File: config.mk
export PLATFORM = asap7
export DESIGN_NAME = uart_rx_ctrl
export DESIGN_NICKNAME = d
export VERILOG_FILES = /design/src/rtl/uart_rx_ctrl.sv
export SDC_FILE = /design/constraint.sdc
export NUM_CORES = 1
export LEC_CHECK = 0
export ABC_AREA = 1
export BUFFER_PORTS_ARGS = -buffer_cell BUFx4_ASAP7_75t_R
export CORE_MARGIN = 1.2
export CORE_UTILIZATION = 55
export CORNER = BC
export CTS_CLUSTER_DIAMETER = 10
export DETAILED_ROUTE_END_ITERATION = 10
export PLACE_DENSITY = 0.78
export SKIP_CTS_REPAIR_TIMING = 1
export SLEW_MARGIN = 20
export SYNTH_ARGS = -nofsm -noshare
export SYNTH_HDL_FRONTEND = slang
export SYNTH_SLANG_ARGS = --single-unit
File: constraint.sdc
# times in ps, capacitances in fF
create_clock -name CLK -period 240 [get_ports CLK]
set_input_delay 48 -clock CLK [delete_from_list [all_inputs] [get_ports CLK]]
set_output_delay 48 -clock CLK [all_outputs]
set_load 0.5 [all_outputs]
File: src/rtl/uart_rx_ctrl.sv
// rtl/uart_rx_ctrl.sv - UART receiver frame controller (FSM, edge/bit counters, checker strobes)
// Optional build macro UART_RX_ERR_FLAGS_EN adds PAR_ERR_OUT / STP_ERR_OUT end-of-frame pulses.
module uart_rx_ctrl #(
   parameter int DATA_WIDTH = 8,
   parameter int PRESCALE_W = 6
) (
   input  logic                  CLK,
   input  logic                  RST,
   input  logic                  RX_IN,
   input  logic                  PAR_EN,
   input  logic [PRESCALE_W-1:0] Prescale,
   input  logic                  strt_glitch,
   input  logic                  par_err,
   input  logic                  stp_err,
   output logic                  dat_samp_en,
   output logic                  strt_chk_en,
   output logic                  deser_en,
   output logic                  par_chk_en,
   output logic                  stp_chk_en,
   output logic [PRESCALE_W-1:0] edge_cnt,
   output logic                  DATA_VALID
`ifdef UART_RX_ERR_FLAGS_EN
   ,
   output logic                  PAR_ERR_OUT,
   output logic                  STP_ERR_OUT
`endif
);

   localparam int BIT_W = (DATA_WIDTH > 1) ? $clog2(DATA_WIDTH) : 1;

   typedef enum logic [2:0] {
      IDLE   = 3'd0,
      START  = 3'd1,
      DATA   = 3'd2,
      PARITY = 3'd3,
      STOP   = 3'd4
   } state_t;

   state_t                state_q, state_d;
   logic [PRESCALE_W-1:0] edge_q, edge_d;
   logic [BIT_W-1:0]      bit_q, bit_d;
   logic [PRESCALE_W-1:0] presc_q, presc_d;
   logic                  par_en_q, par_en_d;
   logic                  err_q, err_d;
   logic                  dv_q, dv_d;
   logic                  bit_end;
   logic                  at_strobe;

   // Sampler majority output settles two ticks after mid-bit, hence P/2+2.
   assign bit_end   = (edge_q == presc_q - PRESCALE_W'(1));
   assign at_strobe = (edge_q == (presc_q >> 1) + PRESCALE_W'(2));

   always_ff @(posedge CLK or negedge RST) begin
      if (!RST) begin
         state_q  <= IDLE;
         edge_q   <= '0;
         bit_q    <= '0;
         presc_q  <= '0;
         par_en_q <= 1'b0;
         err_q    <= 1'b0;
         dv_q     <= 1'b0;
      end else begin
         state_q  <= state_d;
         edge_q   <= edge_d;
         bit_q    <= bit_d;
         presc_q  <= presc_d;
         par_en_q <= par_en_d;
         err_q    <= err_d;
         dv_q     <= dv_d;
      end
   end

   always_comb begin
      state_d  = state_q;
      edge_d   = bit_end ? '0 : edge_q + PRESCALE_W'(1);
      bit_d    = bit_q;
      presc_d  = presc_q;
      par_en_d = par_en_q;
      err_d    = err_q;
      dv_d     = 1'b0;
      case (state_q)
         IDLE: begin
            edge_d = '0;
            if (!RX_IN) begin
               // The detection cycle itself is tick 0 of the start bit.
               state_d  = START;
               edge_d   = PRESCALE_W'(1);
               presc_d  = Prescale;
               par_en_d = PAR_EN;
               err_d    = 1'b0;
            end
         end
         START: begin
            if (bit_end) begin
               if (strt_glitch) begin
                  state_d = IDLE;
               end else begin
                  state_d = DATA;
                  bit_d   = '0;
               end
            end
         end
         DATA: begin
            if (bit_end) begin
               if (bit_q == BIT_W'(DATA_WIDTH - 1)) begin
                  state_d = par_en_q ? PARITY : STOP;
               end else begin
                  bit_d = bit_q + BIT_W'(1);
               end
            end
         end
         PARITY: begin
            if (bit_end) begin
               if (par_err) err_d = 1'b1;
               state_d = STOP;
            end
         end
         STOP: begin
            if (bit_end) begin
               dv_d    = !err_q && !stp_err;
               err_d   = 1'b0;
               state_d = IDLE;
            end
         end
         default: begin
            state_d = IDLE;
            edge_d  = '0;
            err_d   = 1'b0;
         end
      endcase
   end

   always_comb begin
      dat_samp_en = (state_q != IDLE);
      strt_chk_en = (state_q == START)  && at_strobe;
      deser_en    = (state_q == DATA)   && at_strobe;
      par_chk_en  = (state_q == PARITY) && at_strobe;
      stp_chk_en  = (state_q == STOP)   && at_strobe;
      edge_cnt    = edge_q;
      DATA_VALID  = dv_q;
   end

`ifdef UART_RX_ERR_FLAGS_EN
   logic pe_q, se_q;
   logic frame_end;

   assign frame_end = (state_q == STOP) && bit_end;

   always_ff @(posedge CLK or negedge RST) begin
      if (!RST) begin
         pe_q <= 1'b0;
         se_q <= 1'b0;
      end else begin
         pe_q <= frame_end && err_q;
         se_q <= frame_end && stp_err;
      end
   end

   assign PAR_ERR_OUT = pe_q;
   assign STP_ERR_OUT = se_q;
`endif

endmodule
# Yosys cells after proc, flatten, opt, wreduce, memory -nomap -nowiden
# Cells that the tools add are included.
# totals
regBits	21
in_bits	13
output_inout_bits	12
elab_cells	69
# classes
addsub	4
n_eq_ne	16
muxes	24
bitwise	2
reduce_logical	16
# ops
op	count
$mux 3	11
$ne 2x2->1 const B	9
$pmux 3 s5	1
$eq 6x6->1	2
$pmux 6 s2	1
$reduce_and 5->1	2
$mux 1	7
$add 5x2->6 const B	1
$add 6x1->6 const B	1
$eq 3x2->1 const B	2
$eq 3x3->1 const B	2
$mux 6	1
$pmux 3 s2	1
$reduce_and 6->1	1
$sub 6x1->6 const B	1
$logic_and 1x1->1	5
$pmux 1 s4	1
$reduce_or 4->1	1
$add 3x1->3 const B	1
$eq 3x1->1 const B	1
$logic_not 3->1	1
$reduce_bool 3->1	1
$logic_not 1->1	2
$mux 2	1
4 further kinds	5

# Depth between registers and ports, before layout
# Gate-level depths: netlist (run 1).
# depth
word_depth	4
mapped_depth	11
ltp_nobuf	10

# Worst setup path before layout (run 1)
# OpenSTA, ideal clock, no wires.
# synth_timing
kind	register to output
startpoint	register presc_q[2]
endpoint	output port deser_en
arrival_time_ps	162.9
required_time_ps	192.0
path_slack_ps	29.1
stages_incl_launch_ff	9
n_path_buf	1
path_cell_list	DFFASRHQNx1 > BUFx6f > NAND2x2 > INVx2 > NOR2x1 > XOR2x2 > AO21x1 > OR4x1 > NOR2x1
# synth_via
elab_chain_len	3
# synth_rtl
element	line_no	rtl
start, declared	42	logic [PRESCALE_W-1:0] presc_q, presc_d;
start signal, assigned	66	presc_q <= presc_d;
$add 5x2->6	51	assign at_strobe = (edge_q == (presc_q >> 1) + PRESCALE_W'(2));
$eq 6x6->1	51	
$logic_and 1x1->1	136	deser_en = (state_q == DATA) && at_strobe;
end, declared	17	output logic deser_en,
# No other way between the ends.

# Final worst setup path (run 1)
# layout_timing
startpoint	register presc_q[2]
endpoint	output port stp_chk_en
# layout_via
elab_chain_len	3
# layout_rtl
element	line_no	rtl
$add 5x2->6	51	
$eq 6x6->1	51	
$logic_and 1x1->1	138	stp_chk_en = (state_q == STOP) && at_strobe;
end, declared	19	output logic stp_chk_en,
# No other way between the ends.

==> results of run 1 <==
## per-stage QoR
stage,hold slack (ps),TNS (ps),instance area [sq um],std cells
floorplan,31.1,0,26.9,229
global placement,44.2,0,30.6,300
detailed placement,44.7,0,30.6,300
CTS,13.8,-132,30.9,304
global route,13.0,-140,30.9,304
finish,14.1,-111,30.9,304
## area by class of cell
type	count	area [sq um]
Multi-Input combinational cell	137	15.3
Fill cell	247	13.2
Sequential cell	21	7.96
Timing Repair Buffer	30	3.03
Inverter	43	2.03
Tap cell	48	1.40
Tie cell	21	0.919
Clock buffer	4	0.292
## cell usage after synthesis, drive strengths merged
| master | number | area (sq um) |
|---|---|---|
| AND2 | 6 | 0.525 |
| AND3 | 12 | 1.17 |
| AND4 | 1 | 0.117 |
| AO21 | 14 | 1.22 |
| AO22 | 1 | 0.131 |
| AOI21 | 13 | 1.52 |
| BUF | 7 | 0.744 |
| DFFASRHQN | 21 | 7.96 |
| INV | 43 | 2.03 |
| NAND2 | 13 | 1.31 |
| NAND3 | 2 | 0.321 |
| NOR2 | 39 | 3.82 |
| NOR3 | 8 | 1.28 |
| OA21 | 3 | 0.306 |
| OAI21 | 8 | 0.933 |
| OR4 | 1 | 0.102 |
| OR5 | 1 | 0.117 |
| TIEHI | 1 | 0.0437 |
| XNOR2 | 5 | 0.802 |
| XOR2 | 10 | 1.60 |
## critical path: cells and delay by family (launching register included)
family | cells | cell delay [ps]
flops | 1 | 56
simple gates | 4 | 71
compound gates | 1 | 15
xor+xnor | 1 | 20
buf+inv | 2 | 22
## worst paths after layout
path | to | slack (ps) | cells after the start
worst max-delay path | stp_chk_en | -28 | 8
worst min-delay path | err_q | 14 | 1
worst max register to register | state_q[2] | 15 | 9
worst min register to register | DATA_VALID | 45 | 1
max in group asynchronous | bit_q[1] | 212 | 1
min in group CLK | presc_q[5] | 28 | 2
## cells in the final DEF, fill, tap and decap left out, drive strengths merged
cell / instances
DFFASRHQN: 21
OA21: 3
AND4: 1
AO21: 14
AOI21: 13
XOR2: 10
INV: 43
NAND2: 13
BUF: 34
OAI21: 8
OR4: 1
AO22: 1
NAND3: 2
NOR2: 39
XNOR2: 5
AND2: 6
OR5: 1
NOR3: 8
AND3: 12
TIEHI: 21
## kinds of logic (layout without fill, tap and decap cells)
family | after synthesis | count (layout) | share of synthesized area [%]
XOR/XNOR | 15 | 15 | 9.23
AO/OA/AOI/OAI | 39 | 39 | 15.8
buffers and inverters | 50 | 77 | 10.6
flip-flops | 21 | 21 | 30.6
other | 1 | 21 | 0.168
AND/OR/NAND/NOR | 83 | 83 | 33.6
## layer usage
layer,up-vias,track usage (%)
M1,717,-
M2,897,14.5
M3,70,12.7
M4,18,1.55
M5,0,2.29
M6,0,0
M7,-,0
## flip-flops by register name, summed over array words and instances, names as in the netlist
| register | count |
|---|---|
| err_q | 1 |
| DATA_VALID | 1 |
| state_q | 3 |
| par_en_q | 1 |
| bit_q | 3 |
| edge_cnt | 6 |
| presc_q | 6 |
## power breakdown
part	total (W)	internal, W	switching, W
logic	0.000871	0.000367	0.000504
clock network	0.0000630	0.0000224	0.0000406
registers	0.000263	0.000193	0.0000692
==> impl_results.md, run 1 <==
* Core Util, Final at 70.1%
* Dpl hpwl at 361 um
* First-pass GRT wire length at 714 um
* Overflow after GRT at 0
* Most used cell, CP: NOR2x1
* Rows at 24
* DRT iter0 DRCs at 14
* WP data arrival at 220 ps
* Area growth syn-to-layout at 18.7%
* Place WS at between 8 and 9 ps
* CTS Buf Count at 3
* Synthesized flop and latch total at 21
* Crit-path max cell delay at 56 ps
* Global Route Usage Sum at 6.40%
* Crit path launch: presc_q[2]
* Failing checks: negative setup slack
* Die area at 86.2 sq um
* Post-layout min period at about 270 ps
* Chip height at 9.28 um
* RSZ-0062 raised after global routing: true
* Root Buffer: BUFx2
* Worst slew margin at 80.9%
* Measured slew at the worst slew-check pin at 61.0 ps
* Max IR drop VDD at 8.44 mV
* DR pass1 iterations at 2
* Die width at 9.28 um
* Final #Nets at 270
* Seq/Total Area, Yosys at 30.6%
* Hold Vio Cnt, Final at 0
* Ratio of cells with drive above 1 in the final layout at between 30 and 40%
* Post-synthesis cell count at 209
* RR Startpoint: presc_q[2]
* Clock Latency Late Sink at 35 ps
* DRT antenna net count at 0
* Outcome: finished, violations left
* Hold WC Path Type: input port to asynchronous set/reset pin
* H-tree lvl count at 1
* Final worst slack at -28.1 ps
* Slew Viols, Final at 0
* M3 Wirelength at 212 um
* Pwr Total at about 0.0012 W
* Max Clk Rate at about 3.7 GHz
* Avg WL per Cell at around 1.4 um
* Worst-path clk slew at 26 ps
* Avg Cell Area, Syn at 0.125 sq um
* Netlist cell types at 27
* Ports at 25
* Clk sinks at 21
* Crit path max fanout at 4
* Slowest cell on crit path: DFFASRHQNx1
* Initial Util at 59.1%
* CP Cell Sequence: NAND2x2 -> INVx2 -> NOR2x1 -> XOR2x2 -> AO21x1 -> OR4x2 -> NOR2x1 -> BUFx4f
* Clk_skew at 2.57 ps
* RePlAce Congestion at roughly 0.53
* Lkg Pwr at 16.7 nW
* Crit Path Class: flip-flop to primary output
* Total Wirelength at 423 um
* Port bufs at 24
* Critical path required time at between 150 and 200 ps
* Period utilisation layout at 112%
* Power per cell area at 38700 mW/mm^2
* CTS tree: built
* Max cap viols at 0
* Drt via density at around 5.6
* Clock buffer depth at 2
* M4 wire len at 31 um
* Final setup viols at 4
* Setup crit end kind: primary output
* Via count at roughly 1.7k
* DRC viols at 0
* Synthesis Warnings at 1
* Synthesized cell area at about 26 sq um
* Diodes inserted at 0
* Routed length on M2 at 166 um
* Top Metal Used: M5
* Core area at approximately 44 sq um
* Largest net degree at the start of global routing at 22
* Worst Setup Start Kind: flip-flop
* Vias in the first global route at 1614
(Power assumes the default switching activity.)
==> run 2: changes to the inputs <==
--- a/config.mk
+++ b/config.mk
@@ -5,15 +5,14 @@
 export SDC_FILE = /design/constraint.sdc
 export NUM_CORES = 1
 export LEC_CHECK = 0
-export ABC_AREA = 1
+export ABC_AREA = 0
 export BUFFER_PORTS_ARGS = -buffer_cell BUFx4_ASAP7_75t_R
 export CORE_MARGIN = 1.2
 export CORE_UTILIZATION = 55
 export CORNER = BC
 export CTS_CLUSTER_DIAMETER = 10
 export DETAILED_ROUTE_END_ITERATION = 10
-export PLACE_DENSITY = 0.78
-export SKIP_CTS_REPAIR_TIMING = 1
+export PLACE_DENSITY = 0.79
 export SLEW_MARGIN = 20
 export SYNTH_ARGS = -nofsm -noshare
 export SYNTH_HDL_FRONTEND = slang
==> run 2 against run 1 <==
  * The run still ends with negative setup slack unresolved
  * Via count shrank 9.3%
  * Total power shrank 17%
  * Global-route usage grew 0.41 points
  * Critical endpoint is now strt_chk_en
  * Largest power group unchanged
  * Highest routed layer unchanged
==> impl_results.md, run 2 <==
* Outcome: finished, violations left (unchanged)
* Failing checks: negative setup slack (unchanged)
* Chip height at 8.64 um (was 9.28 um)
* H-tree lvl count at 1 (unchanged)
* Clk_skew at 2.63 ps (was 2.57 ps)
* Clock buffer depth at 2 (unchanged)
* Area growth syn-to-layout at 24.1% (was 18.7%)
* Largest net degree at the start of global routing at 22 (unchanged)
* Vias in the first global route at 1467 (was 1614)
* DR pass1 iterations at 2 (unchanged)
* Max cap viols at 0 (unchanged)
* Top FF cell, synth: DFFASRHQNx1 (unchanged)
* Post-synth top area cell: DFFASRHQNx1 (unchanged)
* Setup total negative slack at -96.7 ps (was -111 ps)
* Max IR drop VDD at 10.3 mV (was 8.44 mV)
* Initial Util at 58.6% (was 59.1%)
* Worst R2R Path Depth at 7 (was 9)
* Drt via density at 6.15 (was 5.60)
* Crit path max fanout at 7 (was 4)
* Slew Viols, Final at 0 (unchanged)
* DRT antenna net count at 0 (unchanged)
* Synthesis Warnings at 1 (unchanged)
* Diodes inserted at 0 (unchanged)
* Hold WC Path Type: input port to asynchronous set/reset pin (unchanged)
* RePlAce Congestion at 0.508 (was 0.529)
* Most instantiated cells after synthesis: DFFASRHQNx1, INVx1, AO21x1, AND3x1, XNOR2x2 (was INVx1, NOR2x1, DFFASRHQNx1, AO21x1, AOI21x1)
* # fillers at 203 (was 247)
* Synthesized flop and latch total at 21 (unchanged)
* Crit Path Class: flip-flop to primary output (unchanged)
* Worst slew margin at 82.1% (was 80.9%)
* Via count at 1544 (was 1702)
* WP data arrival at 218 ps (was 220 ps)
* First-pass GRT wire length at 664 um (was 714 um)
* Rows at 22 (was 24)
* Global Route Usage Sum at 6.81% (was 6.40%)
* Worst-path clk slew at 26 ps (about the same)
* Clk sinks at 21 (unchanged)
* Critical path required time at 192 ps (about the same)
* Post-synthesis cell count at 157 (was 209)
* Synth area leaders: DFFASRHQNx1, XNOR2x2, AO21x1 (was DFFASRHQNx1, NOR2x1, XOR2x2)
* Dpl hpwl at 315 um (was 361 um)
* Ratio of cells with drive above 1 in the final layout at 37.7% (was 30.9%)
* Final setup viols at 4 (unchanged)
* Avg WL per Cell at 1.56 um (was 1.39 um)
* Avg Cell Area, Syn at 0.137 sq um (was 0.125 sq um)
* CTS tree: built (unchanged)
* Setup crit end kind: primary output (unchanged)
* Period utilisation layout at 111% (was 112%)
* Ports at 25 (unchanged)
* Clock Latency Late Sink at 35 ps (about the same)
* Die area at 74.7 sq um (was 86.2 sq um)
* Finished Cell Area at 26.6 sq um (was 30.9 sq um)
* Hold Vio Cnt, Final at 0 (unchanged)
* Crit path launch: presc_q[2] (unchanged)
* Total Wirelength at 391 um (was 423 um)
* Die width at 8.64 um (was 9.28 um)
* Final worst slack at -26.2 ps (was -28.1 ps)
* Measured slew at the worst slew-check pin at 57.1 ps (was 61.0 ps)
* CTS Buf Count at 3 (unchanged)
* Synthesized cell area at 21.4 sq um (was 26.1 sq um)
* Max Clk Rate at 3.76 GHz (was 3.73 GHz)
* Pwr Total at 0.000994 W (was 0.00120 W)
* Overflow after GRT at 0 (unchanged)
* Core area at 36.6 sq um (was 44.1 sq um)
* Commonest non-fill, non-tap cells in the layout: DFFASRHQNx1, TIEHIx1, BUFx4, INVx1, AO21x1 (was INVx1, NOR2x1, DFFASRHQNx1, TIEHIx1, BUFx4)
* DRC viols at 0 (unchanged)
* Seq. cell area at 7.96 sq um (unchanged)
* Seq/Total Area, Yosys at 37.1% (was 30.6%)
* Post-synthesis async set-or-reset flop share at 100% (unchanged)
* Root Buffer: BUFx2 (unchanged)
* Worst Setup Start Kind: flip-flop (unchanged)
* Netlist cell types at 36 (was 27)
* Lkg Pwr at 14.6 nW (was 16.7 nW)
* Placed cell areas at 26.1 sq um (was 30.6 sq um)
* Port bufs at 24 (unchanged)
* RR Startpoint: presc_q[3] (was presc_q[2])
* Area occupied by multi-input gates at 11.9 sq um (was 15.3 sq um)
* Final #Nets at 221 (was 270)
* Area share of the largest cell type after synthesis at 37.1% (was 30.6%)
* Post-layout min period at 266 ps (was 268 ps)
* DRT iter0 DRCs at 31 (was 14)
* RSZ-0062 raised after global routing: true (unchanged)
* Most frequent cell after synthesis: DFFASRHQNx1 (was INVx1)
* Power per cell area at 37400 mW/mm^2 (was 38700 mW/mm^2)
==> run 2: cell type report <==
cell class | count | share of cell area, %
multi-input combinational | 108 | 44.7
sequential | 21 | 29.9
timing repair buffer | 34 | 12.8
tap | 44 | 4.82
tie | 21 | 3.45
inverter | 19 | 3.18
clock buffer | 4 | 1.10
==> run 2: final timing paths <==
path | to | slack (ps)
setup / recovery | strt_chk_en | -26
hold / removal | state_q[2] | 15
setup reg to reg | DATA_VALID | 6
hold reg to reg | bit_q[2] | 44
max in group asynchronous | edge_cnt[2] | 212
min in group CLK | presc_q[2] | 28
==> run 2: metal layers <==
metal	share of wire, %	wire length [um]	track usage, %
M2	34	132	13.5
M3	54	213	15.3
M4	8.4	33	1.95
M5	3.1	12	1.97
M6	0	0	0
M7	0	0	0
==> run 2: power breakdown <==
part,switching (W),internal (W)
Sequential,0.0000698,0.000190
Clock,0.0000406,0.0000224
Combinational,0.000288,0.000383
Total,0.000398,0.000596
==> run 2: timing repair <==
action,in CTS,in global routing
hold buffers,0,0
gates resized for setup,6,0
setup endpoints to repair,4,4
setup buffers,0,0
hold endpoints to repair,0,0
pin swaps,4,2
==> run 2: metrics by stage <==
step	utilization, %	hold WS (ps)	setup WS (ps)	cells
after floorplan	-	31.1	11.3	177
after global placement	71.3	43.2	9.81	247
after detailed placement	71.3	43.8	8.39	247
after CTS	72.8	15.1	-28.0	251
after global routing	72.8	14.5	-33.1	251
final	72.8	15.3	-26.2	251
==> run 2: kinds of logic (layout without fill, tap and decap cells) <==
kind of cell | count (synthesis) | after routing | synth area share (%)
other | 1 | 21 | 0.204
XOR/XNOR | 14 | 14 | 10.5
AND/OR/NAND/NOR | 59 | 59 | 25.6
flip-flops | 21 | 21 | 37.1
AO/OA/AOI/OAI | 35 | 35 | 18.5
buffers and inverters | 27 | 57 | 7.96
==> run 2: critical path, cell delays in order, from the launching register on <==
cell	delay, ps
DFFASRHQNx1	48
BUFx3	21
XNOR2x2	27
XNOR2x2	21
AND5x2	32
AND3x1	20
BUFx4f	13
==> run 3: changes to the inputs <==
--- a/config.mk
+++ b/config.mk
@@ -5,14 +5,14 @@
 export SDC_FILE = /design/constraint.sdc
 export NUM_CORES = 1
 export LEC_CHECK = 0
-export ABC_AREA = 0
+export ABC_AREA = 1
 export BUFFER_PORTS_ARGS = -buffer_cell BUFx4_ASAP7_75t_R
 export CORE_MARGIN = 1.2
 export CORE_UTILIZATION = 55
 export CORNER = BC
 export CTS_CLUSTER_DIAMETER = 10
 export DETAILED_ROUTE_END_ITERATION = 10
-export PLACE_DENSITY = 0.79
+export PLACE_DENSITY = 0.78
 export SLEW_MARGIN = 20
 export SYNTH_ARGS = -nofsm -noshare
 export SYNTH_HDL_FRONTEND = slang
==> run 3 against run 2 <==
  * The run still ends with negative setup slack unresolved
  * Wire length is 8.4% higher
  * Global-route usage is 0.42 points lower
  * Clock skew hardly changed
  * Via count is 10% higher
  * Count of clock-buffer cells in the layout stayed put
  * Final cell count is 21% higher
  * Die area is 15% higher
  * Setup slack worse by 1.7 ps
  * Design area is 16% higher
==> impl_results.md, run 3 (synthesis results as in run 1) <==
* Outcome: finished, violations left (unchanged)
* Failing checks: negative setup slack (unchanged)
* Core area at 44.1 sq um (was 36.6 sq um)
* Dpl hpwl at 361 um (was 315 um)
* First-pass GRT wire length at 713 um (was 664 um)
* Clock share of power at 5.3% (was 6.3%)
* Max Clk Rate at 3.73 GHz (was 3.76 GHz)
* Diodes inserted at 0 (unchanged)
* Period utilisation layout at 112% (was 111%)
* Initial Util at 59.1% (was 58.6%)
* Sequential share of power at 22.0% (was 26.2%)
* Largest net degree at the start of global routing at 22 (unchanged)
* Final hold slack at 14.0 ps (was 15.3 ps)
* Critical path required time at 192 ps (about the same)
* DRT iter0 DRCs at 14 (was 31)
* Hold-fix buffers at CTS at 0 (unchanged)
* Die area at 86.2 sq um (was 74.7 sq um)
* Max cap viols at 0 (unchanged)
* Port bufs at 24 (unchanged)
* Worst slew margin at 80.9% (was 82.1%)
* Worst-path clk slew at 26 ps (about the same)
* Switching Fraction at 51.3% (was 40.1%)
* Clk_skew at 2.63 ps (about the same)
* Clk sinks at 21 (unchanged)
* Ports at 25 (unchanged)
* Total Wirelength at 424 um (was 391 um)
* Ratio of cells with drive above 1 in the final layout at 30.9% (was 37.7%)
* Power per cell area at 38700 mW/mm^2 (was 37400 mW/mm^2)
* Final Non-Filler Cells at 304 (was 251)
* RePlAce Congestion at 0.529 (was 0.508)
* Avg WL per Cell at 1.39 um (was 1.56 um)
* Die width at 9.28 um (was 8.64 um)
* Place WS at 8.95 ps (was 8.39 ps)
* Commonest non-fill, non-tap cell in the layout: INVx1
* Area growth syn-to-layout at 18.7% (was 24.1%)
* Drt via density at 5.60 (was 6.15)
* Via count at 1703 (was 1544)
* Net Sw Power at 0.000614 W (was 0.000398 W)
* CTS Buf Count at 3 (unchanged)
* Final setup viols at 4 (unchanged)
* Measured slew at the worst slew-check pin at 61.0 ps (was 57.1 ps)
* Global Route Usage Sum at 6.39% (was 6.81%)
* Post-layout min period at 268 ps (was 266 ps)
* Area occupied by multi-input gates at 15.3 sq um (was 11.9 sq um)
* RSZ-0062 raised after global routing: true (unchanged)
* RR Startpoint: presc_q[2] (was presc_q[3])
* # fillers at 247 (was 203)
* DRC viols at 0 (unchanged)
* Combinational group share of total power at 72.8% (was 67.5%)
* Crit path launch: presc_q[2] (unchanged)
* Commonest non-fill, non-tap cells in the layout: INVx1, NOR2x1, DFFASRHQNx1, TIEHIx1, BUFx4 (was DFFASRHQNx1, TIEHIx1, BUFx4, INVx1, AO21x1)
* Hold WC Path Type: input port to asynchronous set/reset pin (unchanged)
* Seq. cell area at 7.96 sq um (unchanged)
* Clock buffer depth at 2 (unchanged)
* WP data arrival at 220 ps (was 218 ps)
* Core Util, Final at 70.1% (was 72.8%)
* Slew Viols, Final at 0 (unchanged)
* Clock Latency Late Sink at 35 ps (about the same)
* Setup crit end kind: primary output (unchanged)
* Worst Setup Start Kind: flip-flop (unchanged)
* Pint at 0.000583 W (was 0.000596 W)
* Crit Path Class: flip-flop to primary output (unchanged)
* H-tree lvl count at 1 (unchanged)
* Hold Vio Cnt, Final at 0 (unchanged)
* Vias in the first global route at 1613 (was 1467)
* Root Buffer: BUFx2 (unchanged)
* Max IR drop VDD at 8.43 mV (was 10.3 mV)
* DRT antenna net count at 0 (unchanged)
* DR pass1 iterations at 2 (unchanged)
* Overflow after GRT at 0 (unchanged)
* CTS tree: built (unchanged)
* Final worst slack at -27.9 ps (was -26.2 ps)
* Chip height at 9.28 um (was 8.64 um)
* Final #Nets at 270 (was 221)
* Placed insts at 300 (was 247)
* Lkg Pwr at 16.7 nW (was 14.6 nW)
* Crit path max fanout at 4 (was 7)
* Setup Fix Bufs, Post-CTS at 0 (unchanged)
* Rows at 24 (was 22)
## run 3: final timing paths
| kind | cells after the start | endpoint | slack, ps |
|---|---|---|---|
| setup / recovery | 8 | stp_chk_en | -28 |
| hold / removal | 1 | err_q | 14 |
| setup reg to reg | 9 | state_q[2] | 15 |
| hold reg to reg | 1 | DATA_VALID | 45 |
| max in group asynchronous | 1 | presc_q[1] | 212 |
| min in group CLK | 2 | presc_q[5] | 28 |
## run 3: power groups by stage
stage / clock network (W) / logic, W / registers (W)
4_1_cts: 0.0000647 / 0.000874 / 0.000263
2_1_floorplan: 0 / 0.000815 / 0.000239
3_3_place_gp: 0 / 0.000865 / 0.000266
5_1_grt: 0.0000672 / 0.000912 / 0.000267
3_5_place_dp: 0 / 0.000872 / 0.000267
6_report: 0.0000630 / 0.000871 / 0.000263
## run 3: timing repair
action | 4_1_cts | 5_1_grt
resized for setup | 5 | 0
setup endpoints to repair | 4 | 4
pin swaps | 1 | 2
## run 3: layer usage
metal,global-route usage [%],wire length [um],vias to the layer above
M7,0,0,-
M6,0,0,0
M5,2.14,14,0
M4,1.59,30,18
M3,12.8,211,68
M2,14.4,168,900
M1,-,-,717
## run 3: through the flow
stage | TNS [ps] | cell area, sq um | power [W]
6_report | -110 | 30.9 | 0.00120
5_1_grt | -140 | 30.9 | 0.00125
4_1_cts | -114 | 30.9 | 0.00120
3_5_place_dp | 0 | 30.6 | 0.00114
3_3_place_gp | 0 | 30.6 | 0.00113
2_1_floorplan | 0 | 26.9 | 0.00105
## run 3: worst max-delay path, cell delays in order, from the launching register on
cell	delay, ps
DFFASRHQNx1	56
NAND2x2	16
INVx2	8
NOR2x1	8
XOR2x2	20
AO21x1	15
OR4x2	35
NOR2x1	11
BUFx4f	13
## run 3: area by class of cell
type	instances	share of cell area (%)
sequential	21	25.7
clock buffer	4	0.943
timing repair buffer	30	9.81
tap	48	4.53
multi-input combinational	137	49.5
inverter	43	6.55
tie	21	2.97
